**src/rtl/mips_load_store_unit.sv**
```systemverilog
// mips_load_store_unit
// Multi-cycle load/store unit that sits between the core and a wait-stated memory.
// It takes one core request at a time and turns it into an aligned, byte-enabled memory access
// over a req/ack handshake. Load data is extracted from its lane and then sign- or zero-extended.
// Misaligned addresses and illegal sizes are reported as errors, and no memory access is made.
// Optional feature: define LSU_TIMEOUT_EN to abandon an access after 2**TIMEOUT_W-1 cycles
// without mem_ack. When the macro is undefined, the unit waits for mem_ack indefinitely.
module mips_load_store_unit #(
    parameter int DATA_W    = 32,
    parameter int ADDR_W    = 32,
    parameter int TIMEOUT_W = 8
) (
    input  logic                clock,
    input  logic                reset,
    input  logic                req_valid,
    output logic                req_ready,
    input  logic                req_write,
    input  logic [1:0]          req_size,
    input  logic                req_signed,
    input  logic [ADDR_W-1:0]   req_addr,
    input  logic [DATA_W-1:0]   req_wdata,
    output logic                rsp_valid,
    output logic [DATA_W-1:0]   rsp_rdata,
    output logic                rsp_err,
    output logic                busy,
    output logic                mem_req,
    output logic                mem_we,
    output logic [ADDR_W-1:0]   mem_addr,
    output logic [DATA_W/8-1:0] mem_be,
    output logic [DATA_W-1:0]   mem_wdata,
    input  logic                mem_ack,
    input  logic [DATA_W-1:0]   mem_rdata
);

    localparam int NB    = DATA_W / 8;
    localparam int OFF_W = $clog2(NB);

    typedef enum logic [1:0] {
        IDLE,
        ACCESS,
        RESP
    } state_t;

    state_t state;
    state_t state_next;

    logic              accept;
    logic              req_err;
    logic              timeout;

    logic              write_q;
    logic [1:0]        size_q;
    logic              signed_q;
    logic [ADDR_W-1:0] addr_q;
    logic [DATA_W-1:0] wdata_q;
    logic              err_q;
    logic [DATA_W-1:0] rdata_q;

    logic [OFF_W-1:0]  offset;
    logic [NB-1:0]     be_base;
    logic [NB-1:0]     be;
    logic [DATA_W-1:0] shifted;
    logic              fill;
    logic [DATA_W-1:0] wdata_rep;
    logic [DATA_W-1:0] load_ext;

    assign accept = req_valid && (state == IDLE);

    // Flag requests whose address is not a multiple of their size, or that use dword on a 32-bit bus
    always_comb begin
        req_err = 1'b0;
        case (req_size)
            2'b00:   req_err = 1'b0;
            2'b01:   req_err = req_addr[0];
            2'b10:   req_err = |req_addr[1:0];
            default: req_err = (DATA_W != 64) || (|req_addr[2:0]);
        endcase
    end

`ifdef LSU_TIMEOUT_EN
    localparam logic [TIMEOUT_W-1:0] WAIT_LAST = TIMEOUT_W'((2 ** TIMEOUT_W) - 2);

    logic [TIMEOUT_W-1:0] wait_cnt;

    // Count ACCESS cycles that see no ack; the count restarts whenever a new access begins
    always_ff @(posedge clock) begin
        if (!reset) begin
            wait_cnt <= '0;
        end else if (accept) begin
            wait_cnt <= '0;
        end else if ((state == ACCESS) && !mem_ack) begin
            wait_cnt <= wait_cnt + TIMEOUT_W'(1);
        end
    end

    // The terminal wait cycle times out unless an ack arrives in that same cycle
    assign timeout = (state == ACCESS) && !mem_ack && (wait_cnt == WAIT_LAST);
`else
    logic unused_timeout_cfg;

    assign timeout            = 1'b0;
    assign unused_timeout_cfg = ^TIMEOUT_W;
`endif

    // State register
    always_ff @(posedge clock) begin
        if (!reset) begin
            state <= IDLE;
        end else begin
            state <= state_next;
        end
    end

    // Next-state logic; erroring requests skip the memory and go straight to the response
    always_comb begin
        state_next = state;
        case (state)
            IDLE:    if (req_valid) state_next = req_err ? RESP : ACCESS;
            ACCESS:  if (mem_ack || timeout) state_next = RESP;
            RESP:    state_next = IDLE;
            default: state_next = IDLE;
        endcase
    end

    // Capture the request at acceptance, then capture load data on ack or flag a timeout
    always_ff @(posedge clock) begin
        if (!reset) begin
            write_q  <= 1'b0;
            size_q   <= 2'b00;
            signed_q <= 1'b0;
            addr_q   <= '0;
            wdata_q  <= '0;
            err_q    <= 1'b0;
            rdata_q  <= '0;
        end else if (accept) begin
            write_q  <= req_write;
            size_q   <= req_size;
            signed_q <= req_signed;
            addr_q   <= req_addr;
            wdata_q  <= req_wdata;
            err_q    <= req_err;
            rdata_q  <= '0;
        end else if (state == ACCESS) begin
            if (mem_ack) begin
                if (!write_q) rdata_q <= load_ext;
            end else if (timeout) begin
                err_q <= 1'b1;
            end
        end
    end

    // Lane steering: byte enables, store-data replication and load extraction/extension
    always_comb begin
        offset = addr_q[OFF_W-1:0];
        case (size_q)
            2'b00:   be_base = NB'(1);
            2'b01:   be_base = NB'(3);
            2'b10:   be_base = NB'(15);
            default: be_base = '1;
        endcase
        be      = be_base << offset;
        shifted = mem_rdata >> {offset, 3'b000};
        case (size_q)
            2'b00:   fill = signed_q && shifted[7];
            2'b01:   fill = signed_q && shifted[15];
            2'b10:   fill = signed_q && shifted[31];
            default: fill = signed_q && shifted[DATA_W-1];
        endcase
        wdata_rep = '0;
        load_ext  = '0;
        for (int i = 0; i < NB; i++) begin
            wdata_rep[8*i +: 8] = wdata_q[8*(i & ((1 << size_q) - 1)) +: 8];
            load_ext[8*i +: 8]  = (i < (1 << size_q)) ? shifted[8*i +: 8] : {8{fill}};
        end
    end

    // Outputs are driven from the state; memory outputs are zero outside ACCESS
    always_comb begin
        req_ready = (state == IDLE);
        busy      = (state != IDLE);
        mem_req   = (state == ACCESS);
        mem_we    = mem_req && write_q;
        mem_addr  = mem_req ? {addr_q[ADDR_W-1:OFF_W], OFF_W'(0)} : '0;
        mem_be    = mem_req ? be : '0;
        mem_wdata = (mem_req && write_q) ? wdata_rep : '0;
        rsp_valid = (state == RESP);
        rsp_rdata = rsp_valid ? rdata_q : '0;
        rsp_err   = rsp_valid && err_q;
    end

endmodule
```
**config.mk**
```make
export PLATFORM = ihp-sg13g2
export DESIGN_NAME = mips_load_store_unit
export DESIGN_NICKNAME = d
export VERILOG_FILES = /design/src/rtl/mips_load_store_unit.sv
export SDC_FILE = /design/constraint.sdc
export NUM_CORES = 1
export LEC_CHECK = 0
export BUFFER_PORTS_ARGS = -buffer_cell sg13g2_buf_4
export CAP_MARGIN = 0
export CELL_PAD_IN_SITES_DETAIL_PLACEMENT = 1
export CELL_PAD_IN_SITES_GLOBAL_PLACEMENT = 1
export CORE_MARGIN = 18
export CORE_UTILIZATION = 32
export DETAILED_ROUTE_END_ITERATION = 8
export PLACE_DENSITY_LB_ADDON = 0.08
export RECOVER_POWER = 50
export SETUP_SLACK_MARGIN = 0.2
export SLEW_MARGIN = 25
export SYNTH_ARGS = -nofsm -noshare
export SYNTH_HDL_FRONTEND = slang
export SYNTH_SLANG_ARGS = --single-unit
```
**constraint.sdc**
```tcl
create_clock -name clock -period 3.2 [get_ports clock]
set_input_delay 0.96 -clock clock [delete_from_list [all_inputs] [get_ports clock]]
set_output_delay 0.96 -clock clock [all_outputs]
set_load 0.03 [all_outputs]
```
==> impl_metrics.tcl, run 1 <==
set metrics [dict create \
    critical_path_end_type "output pin" \
    timing.setup.critical_path_class "flip-flop to output pin" \
    clk_root_buffer_cell "sg13g2_buf_8" \
    area_taken_by_multi_input_logic_gates_um2 4990 \
    mux_contribution_to_synthesized_area_pct 16.1 \
    max-clock-path-buffers 2 \
    min_period_over_period_pct 82.7 \
    routed_vias_inst 5.29 \
    tritoncts "built" \
    grt_antenna_before_repair 0 \
    timing.critical_path.from_type "flip-flop" \
    post-cts-setup-buffers 0 \
    lkg_pwr_nw 1100 \
    drc 0 \
    worst_pin_slew_ns 0.338 \
    yosys_warnings 1 \
    synth-xor-area-share_pct 0 \
    design.core.area_um2 32200 \
    chipHeight_um 218 \
    req_time_crit_path_ns 2.24 \
    numCtsBuffers 17 \
    port_buffers 207 \
    critical_path.max_fanout 8 \
    timing.critical_path.slowest_cell_delay_ns 0.22 \
    grt_first_pass_wirelength_um 42700 \
    syn_avg_cell_area_um2 16.9 \
    synth_comb_area_leader "simple AND/OR/NAND/NOR gates" \
    cts.hold.buffers_added 0 \
    io_pins 210 \
    initial_core_util_pct 32.8 \
    grt_start_max_net_pins 17 \
    power_mw 3.40 \
    number_of_global_route_vias_before_repair 5769 \
    grt_setup_unrepaired "false" \
    max_cap_violations 0 \
    layout.filler_cells 2252 \
    clock_sink_count 103 \
    ys_seq_elements 103 \
    worst_setup_hold_path_clk_slew_ns 0.03 \
    final-max-slew-violation-count 0 \
    violations "max-fanout violations" \
    die-area_um2 47400 \
    critical_path_s_slowest_cell "sg13g2_dfrbpq_1" \
    hold_path_class "flip-flop to flip-flop" \
    fanout_violations 1 \
    dp.cells 943 \
    fraction_of_layout_cells_with_a_size_suffix_above_1_pct 22.8 \
    global_placer_s_final_weighted_congestion 0.563 \
    slew_headroom_pct 86.5 \
    timing.hold.ws_ns 0.296 \
    place.detailed.hpwl_um 24000 \
    cp_top_family "buffers and inverters" \
    final-seq-area_um2 5050 \
    drt_iter0_drc 211 \
    synth.yosys.seq_area_share_pct 47.7 \
    ys_types 28 \
    period_needed_ns 2.64 \
    final_nets 1066 \
    syn-cell-area_um2 10600 \
    timing.clock.skew_ns 0.00385 \
    cts.htree.levels 4 \
    final_cells 969 \
    reg_to_reg_setup_timing_slack_ns 1.44 \
    drt_first_pass_iters 4 \
    ctsResizeCount 0 \
    ant_nets 0 \
    taps 0 \
    sum_of_buffers_and_inverters_on_the_critical_path 6 \
    portion_of_synthesized_cell_area_occupied_by_the_leading_cell_type_pct 47.7 \
    synthesis.instances 625 \
    antenna-diode-count 0 \
    post-synth-top-area-cell "sg13g2_dfrbpq_1" \
    synth-compound-area-share_pct 7.75 \
    ir_drop_mv 6.98 \
    routedWlPerCell_um 29.3 \
    power_density_relative_to_cell_area_nw_per_um2 226 \
    insertion_delay_ns 0.30 \
    path_cells "nand2b_1 -> inv_1 -> buf_1 -> buf_1 -> buf_1 -> buf_1 -> and2_1 -> buf_4" \
    track_usage_pct 8.00 \
    finalHoldViolations 0 \
    die_width_um 218 \
    std_cell_rows 47 \
    synthTopCellsByArea "sg13g2_dfrbpq_1 (48%), sg13g2_mux2_1 (16%), sg13g2_and2_1 (13%), sg13g2_nand2_1 (4.7%), sg13g2_a21oi_1 (3.5%)" \
    route.vias.total 5127 \
    globalRoute.totalOverflow 0 \
    setup-violations-final 0 \
    critPathArrivalTime_ns 1.68 \
    result_of_the_run "finished, violations left" \
    max_clock_freq_ghz 0.378 \
    post_synth_and_or_nand_nor_area_fraction_pct 23.4 \
    area_delta_synth_final_pct 42.1 \
    drt-total-wl_um 28400 \
    finalSetupTns_ns 0 \
    cell_mode_on_critical_path "sg13g2_buf_1" \
]
logic make-up after synthesis:
| family | count (synthesis) |
|---|---|
| other | 2 |
| DFF | 103 |
| buffers and inverters | 60 |
| and+or+nand+nor | 285 |
| muxes | 94 |
| AOI/OAI and AO/OA | 81 |
worst paths after layout:
path,from,endpoint,depth (start not counted)
setup / recovery,state[0],mem_addr[8],8
hold reg to reg,rdata_q[7],rdata_q[7],2
hold / removal,rdata_q[7],rdata_q[7],2
setup reg to reg,addr_q[1],rdata_q[18],8
final cells by class:
cell class / count / area share, %
sequential: 103 / 33.6
multi-input combinational: 460 / 33.2
timing repair buffer: 267 / 22.6
tie: 105 / 5.07
clock buffer: 17 / 4.99
clock inverter: 9 / 0.326
inverter: 8 / 0.314
cell usage after synthesis:
| cell | number |
|---|---|
| sg13g2_nand2_1 | 68 |
| sg13g2_a22oi_1 | 17 |
| sg13g2_nor2b_1 | 4 |
| sg13g2_nand3b_1 | 3 |
| sg13g2_inv_1 | 6 |
| sg13g2_a221oi_1 | 10 |
| sg13g2_tielo | 1 |
| sg13g2_nor3_2 | 1 |
| sg13g2_dfrbpq_1 | 103 |
| sg13g2_buf_1 | 32 |
| sg13g2_o21ai_1 | 13 |
| sg13g2_nand4_1 | 1 |
| sg13g2_or2_1 | 11 |
| sg13g2_nor2_1 | 13 |
| sg13g2_a21oi_1 | 41 |
| sg13g2_mux2_1 | 94 |
| sg13g2_nand2_2 | 1 |
| sg13g2_tiehi | 1 |
| sg13g2_and2_1 | 151 |
| sg13g2_buf_4 | 4 |
| sg13g2_nand2b_1 | 11 |
| sg13g2_buf_8 | 2 |
| sg13g2_inv_2 | 2 |
| sg13g2_buf_2 | 14 |
| sg13g2_nor4_2 | 1 |
| sg13g2_nor2_2 | 1 |
| sg13g2_nor3_1 | 4 |
| sg13g2_nand3_1 | 15 |
worst reg2reg max path: cells and delay by family, from the launching register on:
kind / cells / stage delay [ns]
buf+inv: 3 / 0.60
mux: 2 / 0.41
flops: 1 / 0.27
simple gates: 2 / 0.22
compound gates: 1 / 0.14
state kept, by name, summed over array words and instances, names as in the netlist:
signal	flops
addr_q	32
err_q	1
rdata_q	32
signed_q	1
size_q	2
state	2
wdata_q	32
write_q	1
per-stage QoR:
| step | area, um^2 | util (%) | setup WS (ns) |
|---|---|---|---|
| 2_1_floorplan | 11300 | - | 1.24 |
| 3_3_place_gp | 14300 | 44.4 | 0.931 |
| 3_5_place_dp | 14300 | 44.4 | 0.832 |
| 4_1_cts | 15100 | 46.8 | 0.494 |
| 5_1_grt | 15000 | 46.6 | 0.351 |
| 6_report | 15000 | 46.6 | 0.555 |
report_power, final:
group | internal [mW] | switching [mW] | total [mW]
combinational | 0.209 | 0.180 | 0.389
sequential | 1.82 | 0.0333 | 1.86
clock | 0.757 | 0.390 | 1.15
layer usage:
metal	vias up	GRT usage, %	routed length [um]
Metal5	-	0	11
Metal1	2756	-	-
Metal3	31	13.1	13100
Metal4	2	0.0557	240
Metal2	2338	19.5	15100
cell usage in the layout (no fill, tap or decap), types with 2 or more instances in the layout:
cell type / instances
sg13g2_buf_16: 16
sg13g2_inv_2: 2
sg13g2_buf_4: 200
sg13g2_and2_1: 151
sg13g2_buf_1: 67
sg13g2_nand3b_1: 3
sg13g2_tiehi: 103
sg13g2_nor2b_1: 4
sg13g2_tielo: 2
sg13g2_nand2_1: 68
sg13g2_a22oi_1: 17
sg13g2_mux2_1: 94
sg13g2_or2_1: 11
sg13g2_nor2_1: 14
sg13g2_nand2b_1: 11
sg13g2_nand3_1: 15
sg13g2_a221oi_1: 10
sg13g2_inv_1: 15
sg13g2_a21oi_1: 41
sg13g2_o21ai_1: 13
sg13g2_nor3_1: 4
sg13g2_dfrbpq_1: 103
No activity file was read; power rests on OpenSTA's default activity.
==> inputs of run 2 (changes only) <==
==> constraint.sdc (replaced) <==
create_clock -name clock -period 2.2 [get_ports clock]
set_input_delay 0.66 -clock clock [delete_from_list [all_inputs] [get_ports clock]]
set_output_delay 0.66 -clock clock [all_outputs]
set_load 0.03 [all_outputs]
==> run 2 against run 1 <==
  * Count of clock-buffer cells in the layout unchanged
  * The run still ends with max-fanout violations unresolved
  * Non-clock buffer count increased by 6
  * Wire length increased by 1.2%
  * Largest cell class unchanged
  * Clock power increased by 47%
  * Register-to-register slack got worse by 0.82 ns
  * Clock skew increased by 0.0023 ns
  * Power increased by 46%
  * Die area unchanged
==> impl_metrics.tcl, run 2 (same netlist as run 1, synthesis figures left out) <==
set metrics [dict create \
    insertion_delay_ns 0.31 \
    std_cell_rows 47 \
    timing.clock.skew_ns 0.00618 \
    fraction_of_layout_cells_with_a_size_suffix_above_1_pct 25.0 \
    max-clock-path-buffers 2 \
    ant_nets 0 \
    max_cap_violations 0 \
    finalSetupTns_ns 0 \
    grt_setup_unrepaired "false" \
    die_width_um 218 \
    taps 0 \
    timing.critical_path.from_type "flip-flop" \
    dp.cells 945 \
    area_delta_synth_final_pct 43.4 \
    finalHoldViolations 0 \
    track_usage_pct 8.12 \
    setup-violations-final 0 \
    number_of_global_route_vias_before_repair 5845 \
    grt_antenna_before_repair 0 \
    top_regs "addr_q x32, rdata_q x32, wdata_q x32" \
    numCtsBuffers 17 \
    place.detailed.hpwl_um 24200 \
    violations "max-fanout violations" \
    min_period_over_period_pct 87.6 \
    cts.hold.buffers_added 0 \
    worst_setup_hold_path_clk_slew_ns 0.03 \
    antenna-diode-count 0 \
    timing.hold.ws_ns 0.295 \
    period_needed_ns 1.93 \
    chipHeight_um 218 \
    drt_iter0_drc 201 \
    max_clock_freq_ghz 0.519 \
    io_pins 210 \
    cts.htree.levels 4 \
    fanout_violations 1 \
    clk_root_buffer_cell "sg13g2_buf_8" \
    lkg_pwr_nw 1090 \
    tritoncts "built" \
    power_density_relative_to_cell_area_nw_per_um2 328 \
    routed_vias_inst 5.27 \
    final_cells 975 \
    critPathArrivalTime_ns 1.27 \
    drt-total-wl_um 28800 \
    hold_path_class "flip-flop to flip-flop" \
    clock_sink_count 103 \
    grt_first_pass_wirelength_um 43300 \
    timing.setup.critical_path_class "flip-flop to output pin" \
    die-area_um2 47400 \
    globalRoute.totalOverflow 0 \
    initial_core_util_pct 32.8 \
    design.core.area_um2 32200 \
    global_placer_s_final_weighted_congestion 0.565 \
    critical_path_end_type "output pin" \
    critical_path.max_fanout 8 \
    layout.cells.most_common_list "sg13g2_buf_4 (205), sg13g2_and2_1 (151), sg13g2_tiehi (103)" \
    use_metal4_pct 0.0649 \
    mostFrequentLayoutCell "sg13g2_buf_4" \
    drc 0 \
    final_nets 1072 \
    route.vias.total 5136 \
    port_buffers 207 \
    final-max-slew-violation-count 0 \
    busiest_layer "Metal2" \
    use_metal3_pct 13.6 \
    req_time_crit_path_ns 1.54 \
    metal2_usage_pct 19.5 \
    routedWlPerCell_um 29.5 \
    worst_pin_slew_ns 0.322 \
    ir_drop_mv 4.54 \
    grt_start_max_net_pins 17 \
    slew_headroom_pct 87.2 \
    drt_first_pass_iters 4 \
    result_of_the_run "finished, violations left" \
]
==> run 2: path summary, 6_finish.rpt <==
kind              slack, ns  cells after the start  startpoint            to
hold / removal         0.30                      2  rdata_q[0]    rdata_q[0]
hold reg to reg        0.30                      2  rdata_q[0]    rdata_q[0]
setup reg to reg       0.62                      7   addr_q[1]   rdata_q[24]
setup / recovery       0.27                      6    state[0]  mem_addr[10]
==> run 2: through the flow <==
stage          worst slack [ns]  util (%)  power, mW  instance area, um^2
2_1_floorplan             0.544         -       3.07                11300
3_3_place_gp              0.365      44.4       3.29                14300
3_5_place_dp              0.275      44.4       3.30                14300
4_1_cts                   0.181      47.0       5.01                15100
5_1_grt                   0.147      47.0       5.14                15200
6_report                  0.273      47.0       4.97                15200
==> run 2: critical path, stage by stage, from the launching register on <==
cell	delay [ns]
sg13g2_dfrbpq_1	0.23
sg13g2_nand2b_1	0.14
sg13g2_inv_4	0.07
sg13g2_buf_2	0.12
sg13g2_buf_1	0.17
sg13g2_and2_1	0.13
sg13g2_buf_4	0.11
==> run 2: layer usage <==
layer	wire length, um	vias to the layer above
Metal1	-	2754
Metal2	14900	2325
Metal3	13500	55
Metal4	442	2
Metal5	4	-
==> run 2: report_power, final <==
group	internal [mW]	switching, mW	total [mW]
sequential	2.65	0.0487	2.70
clock	1.10	0.586	1.69
combinational	0.312	0.261	0.573
==> run 2: area by class of cell <==
class	instances	area, um^2
Clock inverter	9	49.0
Fill cell	2210	17100
Multi-Input combinational cell	460	5000
Tie cell	105	762
Timing Repair Buffer	273	3490
Inverter	8	52.6
Clock buffer	17	749
Sequential cell	103	5050
==> run 2: repair_timing <==
item,4_1_cts,5_1_grt
setup buffers,2,2
resized for setup,7,13
pin swaps,0,1
setup endpoints to repair,55,70
==> inputs of run 3 (changes only) <==
--- a/config.mk
+++ b/config.mk
@@ -12,7 +12,8 @@
 export CORE_MARGIN = 18
 export CORE_UTILIZATION = 32
 export DETAILED_ROUTE_END_ITERATION = 8
-export PLACE_DENSITY_LB_ADDON = 0.08
+export GPL_ROUTABILITY_DRIVEN = 0
+export PLACE_DENSITY = 0.71
 export RECOVER_POWER = 50
 export SETUP_SLACK_MARGIN = 0.2
 export SLEW_MARGIN = 25
==> constraint.sdc (replaced) <==
create_clock -name clock -period 1.7 [get_ports clock]
set_input_delay 0.51 -clock clock [delete_from_list [all_inputs] [get_ports clock]]
set_output_delay 0.51 -clock clock [all_outputs]
set_load 0.03 [all_outputs]
==> run 3 against run 2 <==
  * The run still ends with max-fanout violations unresolved
  * Hold slack better by 0.0035 ns
  * Sequential share of layout area down 3.5 points
  * Power up 31%
  * Highest routed layer is now Metal4
==> impl_metrics.tcl, run 3 (same netlist as run 1, synthesis figures left out) <==
set metrics [dict create \
    grt_first_pass_wirelength_um 42800 \
    track_usage_pct 8.07 \
    metal3WireLength_um 12500 \
    power_density_relative_to_cell_area_nw_per_um2 385 \
    path_cells "nand2b_2 -> inv_4 -> nand2_2 -> buf_8 -> inv_8 -> buf_16 -> and2_1 -> buf_8" \
    power.combinational.fraction_pct 13.3 \
    grt_setup_unrepaired "true" \
    taps 0 \
    max_cap_violations 0 \
    violations "max-fanout violations" \
    placement.cell_area_um2 14400 \
    tritoncts "built" \
    req_time_crit_path_ns 1.19 \
    metal4_wirelength_um 592 \
    die-area_um2 47400 \
    numCtsBuffers 17 \
    critPathCapture "mem_wdata[3]" \
    antenna-diode-count 0 \
    port_buffers 207 \
    timing.clock.skew_ns 0.00380 \
    cp_top_family "buffers and inverters" \
    ir_drop_mv 11.1 \
    max_clock_freq_ghz 0.614 \
    min_period_over_period_pct 95.9 \
    clock_sink_count 103 \
    drt_iter0_drc 225 \
    critPathArrivalTime_ns 1.12 \
    grt_start_max_net_pins 17 \
    result_of_the_run "finished, violations left" \
    max-clock-path-buffers 2 \
    rr_endpoint "addr_q[17]" \
    number_of_global_route_vias_before_repair 5754 \
    top_regs "addr_q x32, rdata_q x32, wdata_q x32" \
    area_taken_by_multi_input_logic_gates_um2 5150 \
    pwr-share-seq_pct 53.7 \
    mostFrequentLayoutCell "sg13g2_and2_1" \
    final_nets 1093 \
    drt_first_pass_iters 4 \
    fanout_violations 1 \
    drc 0 \
    cts.hold.buffers_added 0 \
    sum_of_buffers_and_inverters_on_the_critical_path 5 \
    net-switching-power_mw 1.16 \
    finish.instance_area_um2 16900 \
    globalRoute.totalOverflow 0 \
    timing.setup.critical_path_class "flip-flop to output pin" \
    fraction_of_layout_cells_with_a_size_suffix_above_1_pct 30.9 \
    reg_to_reg_setup_timing_slack_ns 0.14 \
    timing.critical_path.slowest_cell_delay_ns 0.19 \
    chipHeight_um 218 \
    fraction_of_power_spent_switching_nets_pct 17.7 \
    cell_internal_pwr_mw 5.37 \
    r2r.worst_path.cells 9 \
    critical_path_origin "state[1]" \
    layout.cells.most_common_list "sg13g2_and2_1 (144), sg13g2_buf_8 (111), sg13g2_buf_4 (111)" \
    ant_nets 0 \
    timing.critical_path.from_type "flip-flop" \
    rr_startpoint "state[0]" \
    initial_core_util_pct 32.8 \
    final-seq-area_um2 5060 \
    period_needed_ns 1.63 \
    slew_headroom_pct 85.9 \
    clk_root_buffer_cell "sg13g2_buf_8" \
    routedWlPerCell_um 29.4 \
    route.vias.total 5186 \
    cell_mode_on_critical_path "sg13g2_buf_8" \
    design.core.area_um2 32200 \
    worst_pin_slew_ns 0.355 \
    grt_antenna_before_repair 0 \
    critical_path_end_type "output pin" \
    critical_path_cell_count 8 \
    final-max-slew-violation-count 0 \
    detail_route.wirelength.metal2_um 16200 \
    drt-total-wl_um 29300 \
    dp.cells 954 \
    insertion_delay_ns 0.30 \
    clkPwrFrac_pct 33.0 \
    setup-violations-final 0 \
    routed_vias_inst 5.21 \
    critical_path.max_fanout 8 \
    worst_setup_hold_path_clk_slew_ns 0.03 \
    hold_path_class "flip-flop to flip-flop" \
    die_width_um 218 \
    finalHoldViolations 0 \
    lkg_pwr_nw 1050 \
    critical_path_s_slowest_cell "sg13g2_dfrbpq_2" \
    layout.filler_cells 2079 \
    final_cells 996 \
    place.detailed.hpwl_um 23300 \
    io_pins 210 \
    std_cell_rows 47 \
    area_delta_synth_final_pct 60.2 \
    cts.htree.levels 4 \
]
run 3: cell types whose count changed in the layout (fill, tap and decap cells not counted), moves of 5 or more:
cell / change
sg13g2_buf_4: -94
sg13g2_and2_1: -7
sg13g2_nor2_1: -5
sg13g2_buf_16: +9
sg13g2_buf_8: +110
sg13g2_nor2_2: +5
sg13g2_buf_1: -7
sg13g2_a21oi_2: +15
sg13g2_and2_2: +7
sg13g2_a21oi_1: -15
run 3: worst min-delay path: cells and delay by family (launching register included):
family | cells | cell delay (ns)
AO/OA/AOI/OAI | 1 | 0.05
flip-flops | 1 | 0.17
AND/OR/NAND/NOR | 1 | 0.04
run 3: how the worst min path moves through the flow:
stage / cells past startpoint / endpoint / slack, ns / startpoint
after floorplan: 2 / rdata_q[0] / 0.28 / rdata_q[0]
after global placement: 2 / rdata_q[1] / 0.29 / rdata_q[1]
after detailed placement: 2 / rdata_q[1] / 0.29 / rdata_q[1]
after CTS: 2 / rdata_q[1] / 0.30 / rdata_q[1]
after global routing: 2 / rdata_q[0] / 0.32 / rdata_q[0]
final: 2 / rdata_q[0] / 0.30 / rdata_q[0]
run 3: routing by layer:
layer	vias up	share of wire (%)	GRT usage, %
Metal1	2802	-	-
Metal2	2312	55	20.6
Metal3	72	43	12.4
Metal4	0	2.0	0.223
Metal5	-	0	0
run 3: layout make-up:
type | instances | share of cell area, %
Inverter | 8 | 0.386
Sequential cell | 103 | 29.8
Clock inverter | 9 | 0.289
Timing Repair Buffer | 294 | 30.2
Multi-Input combinational cell | 460 | 30.4
Clock buffer | 17 | 4.42
Tie cell | 105 | 4.50
run 3: what timing repair did:
item,in CTS,in global routing
setup buffers,12,4
gates resized for setup,140,65
pin swaps,10,8
endpoints found under the setup margin,102,107
run 3: power groups by stage:
| stage | Sequential (mW) | Combinational, mW | Clock, mW |
|---|---|---|---|
| 2_1_floorplan | 3.50 | 0.476 | 0 |
| 3_3_place_gp | 3.53 | 0.741 | 0 |
| 3_5_place_dp | 3.53 | 0.750 | 0 |
| 4_1_cts | 3.50 | 0.835 | 2.22 |
| 5_1_grt | 3.51 | 0.941 | 2.29 |
| 6_report | 3.50 | 0.870 | 2.15 |
run 3: per-stage QoR:
step / setup WS (ns) / setup TNS, ns / hold WS (ns) / power [mW] / util [%]
floorplan: 0.205 / 0 / 0.277 / 3.97 / -
global placement: 0.122 / 0 / 0.287 / 4.27 / 44.8
detailed placement: 0.0717 / 0 / 0.292 / 4.28 / 44.8
CTS: 0.0546 / 0 / 0.300 / 6.56 / 50.8
global route: -0.0131 / -0.0411 / 0.322 / 6.75 / 52.6
finish: 0.0704 / 0 / 0.299 / 6.52 / 52.6
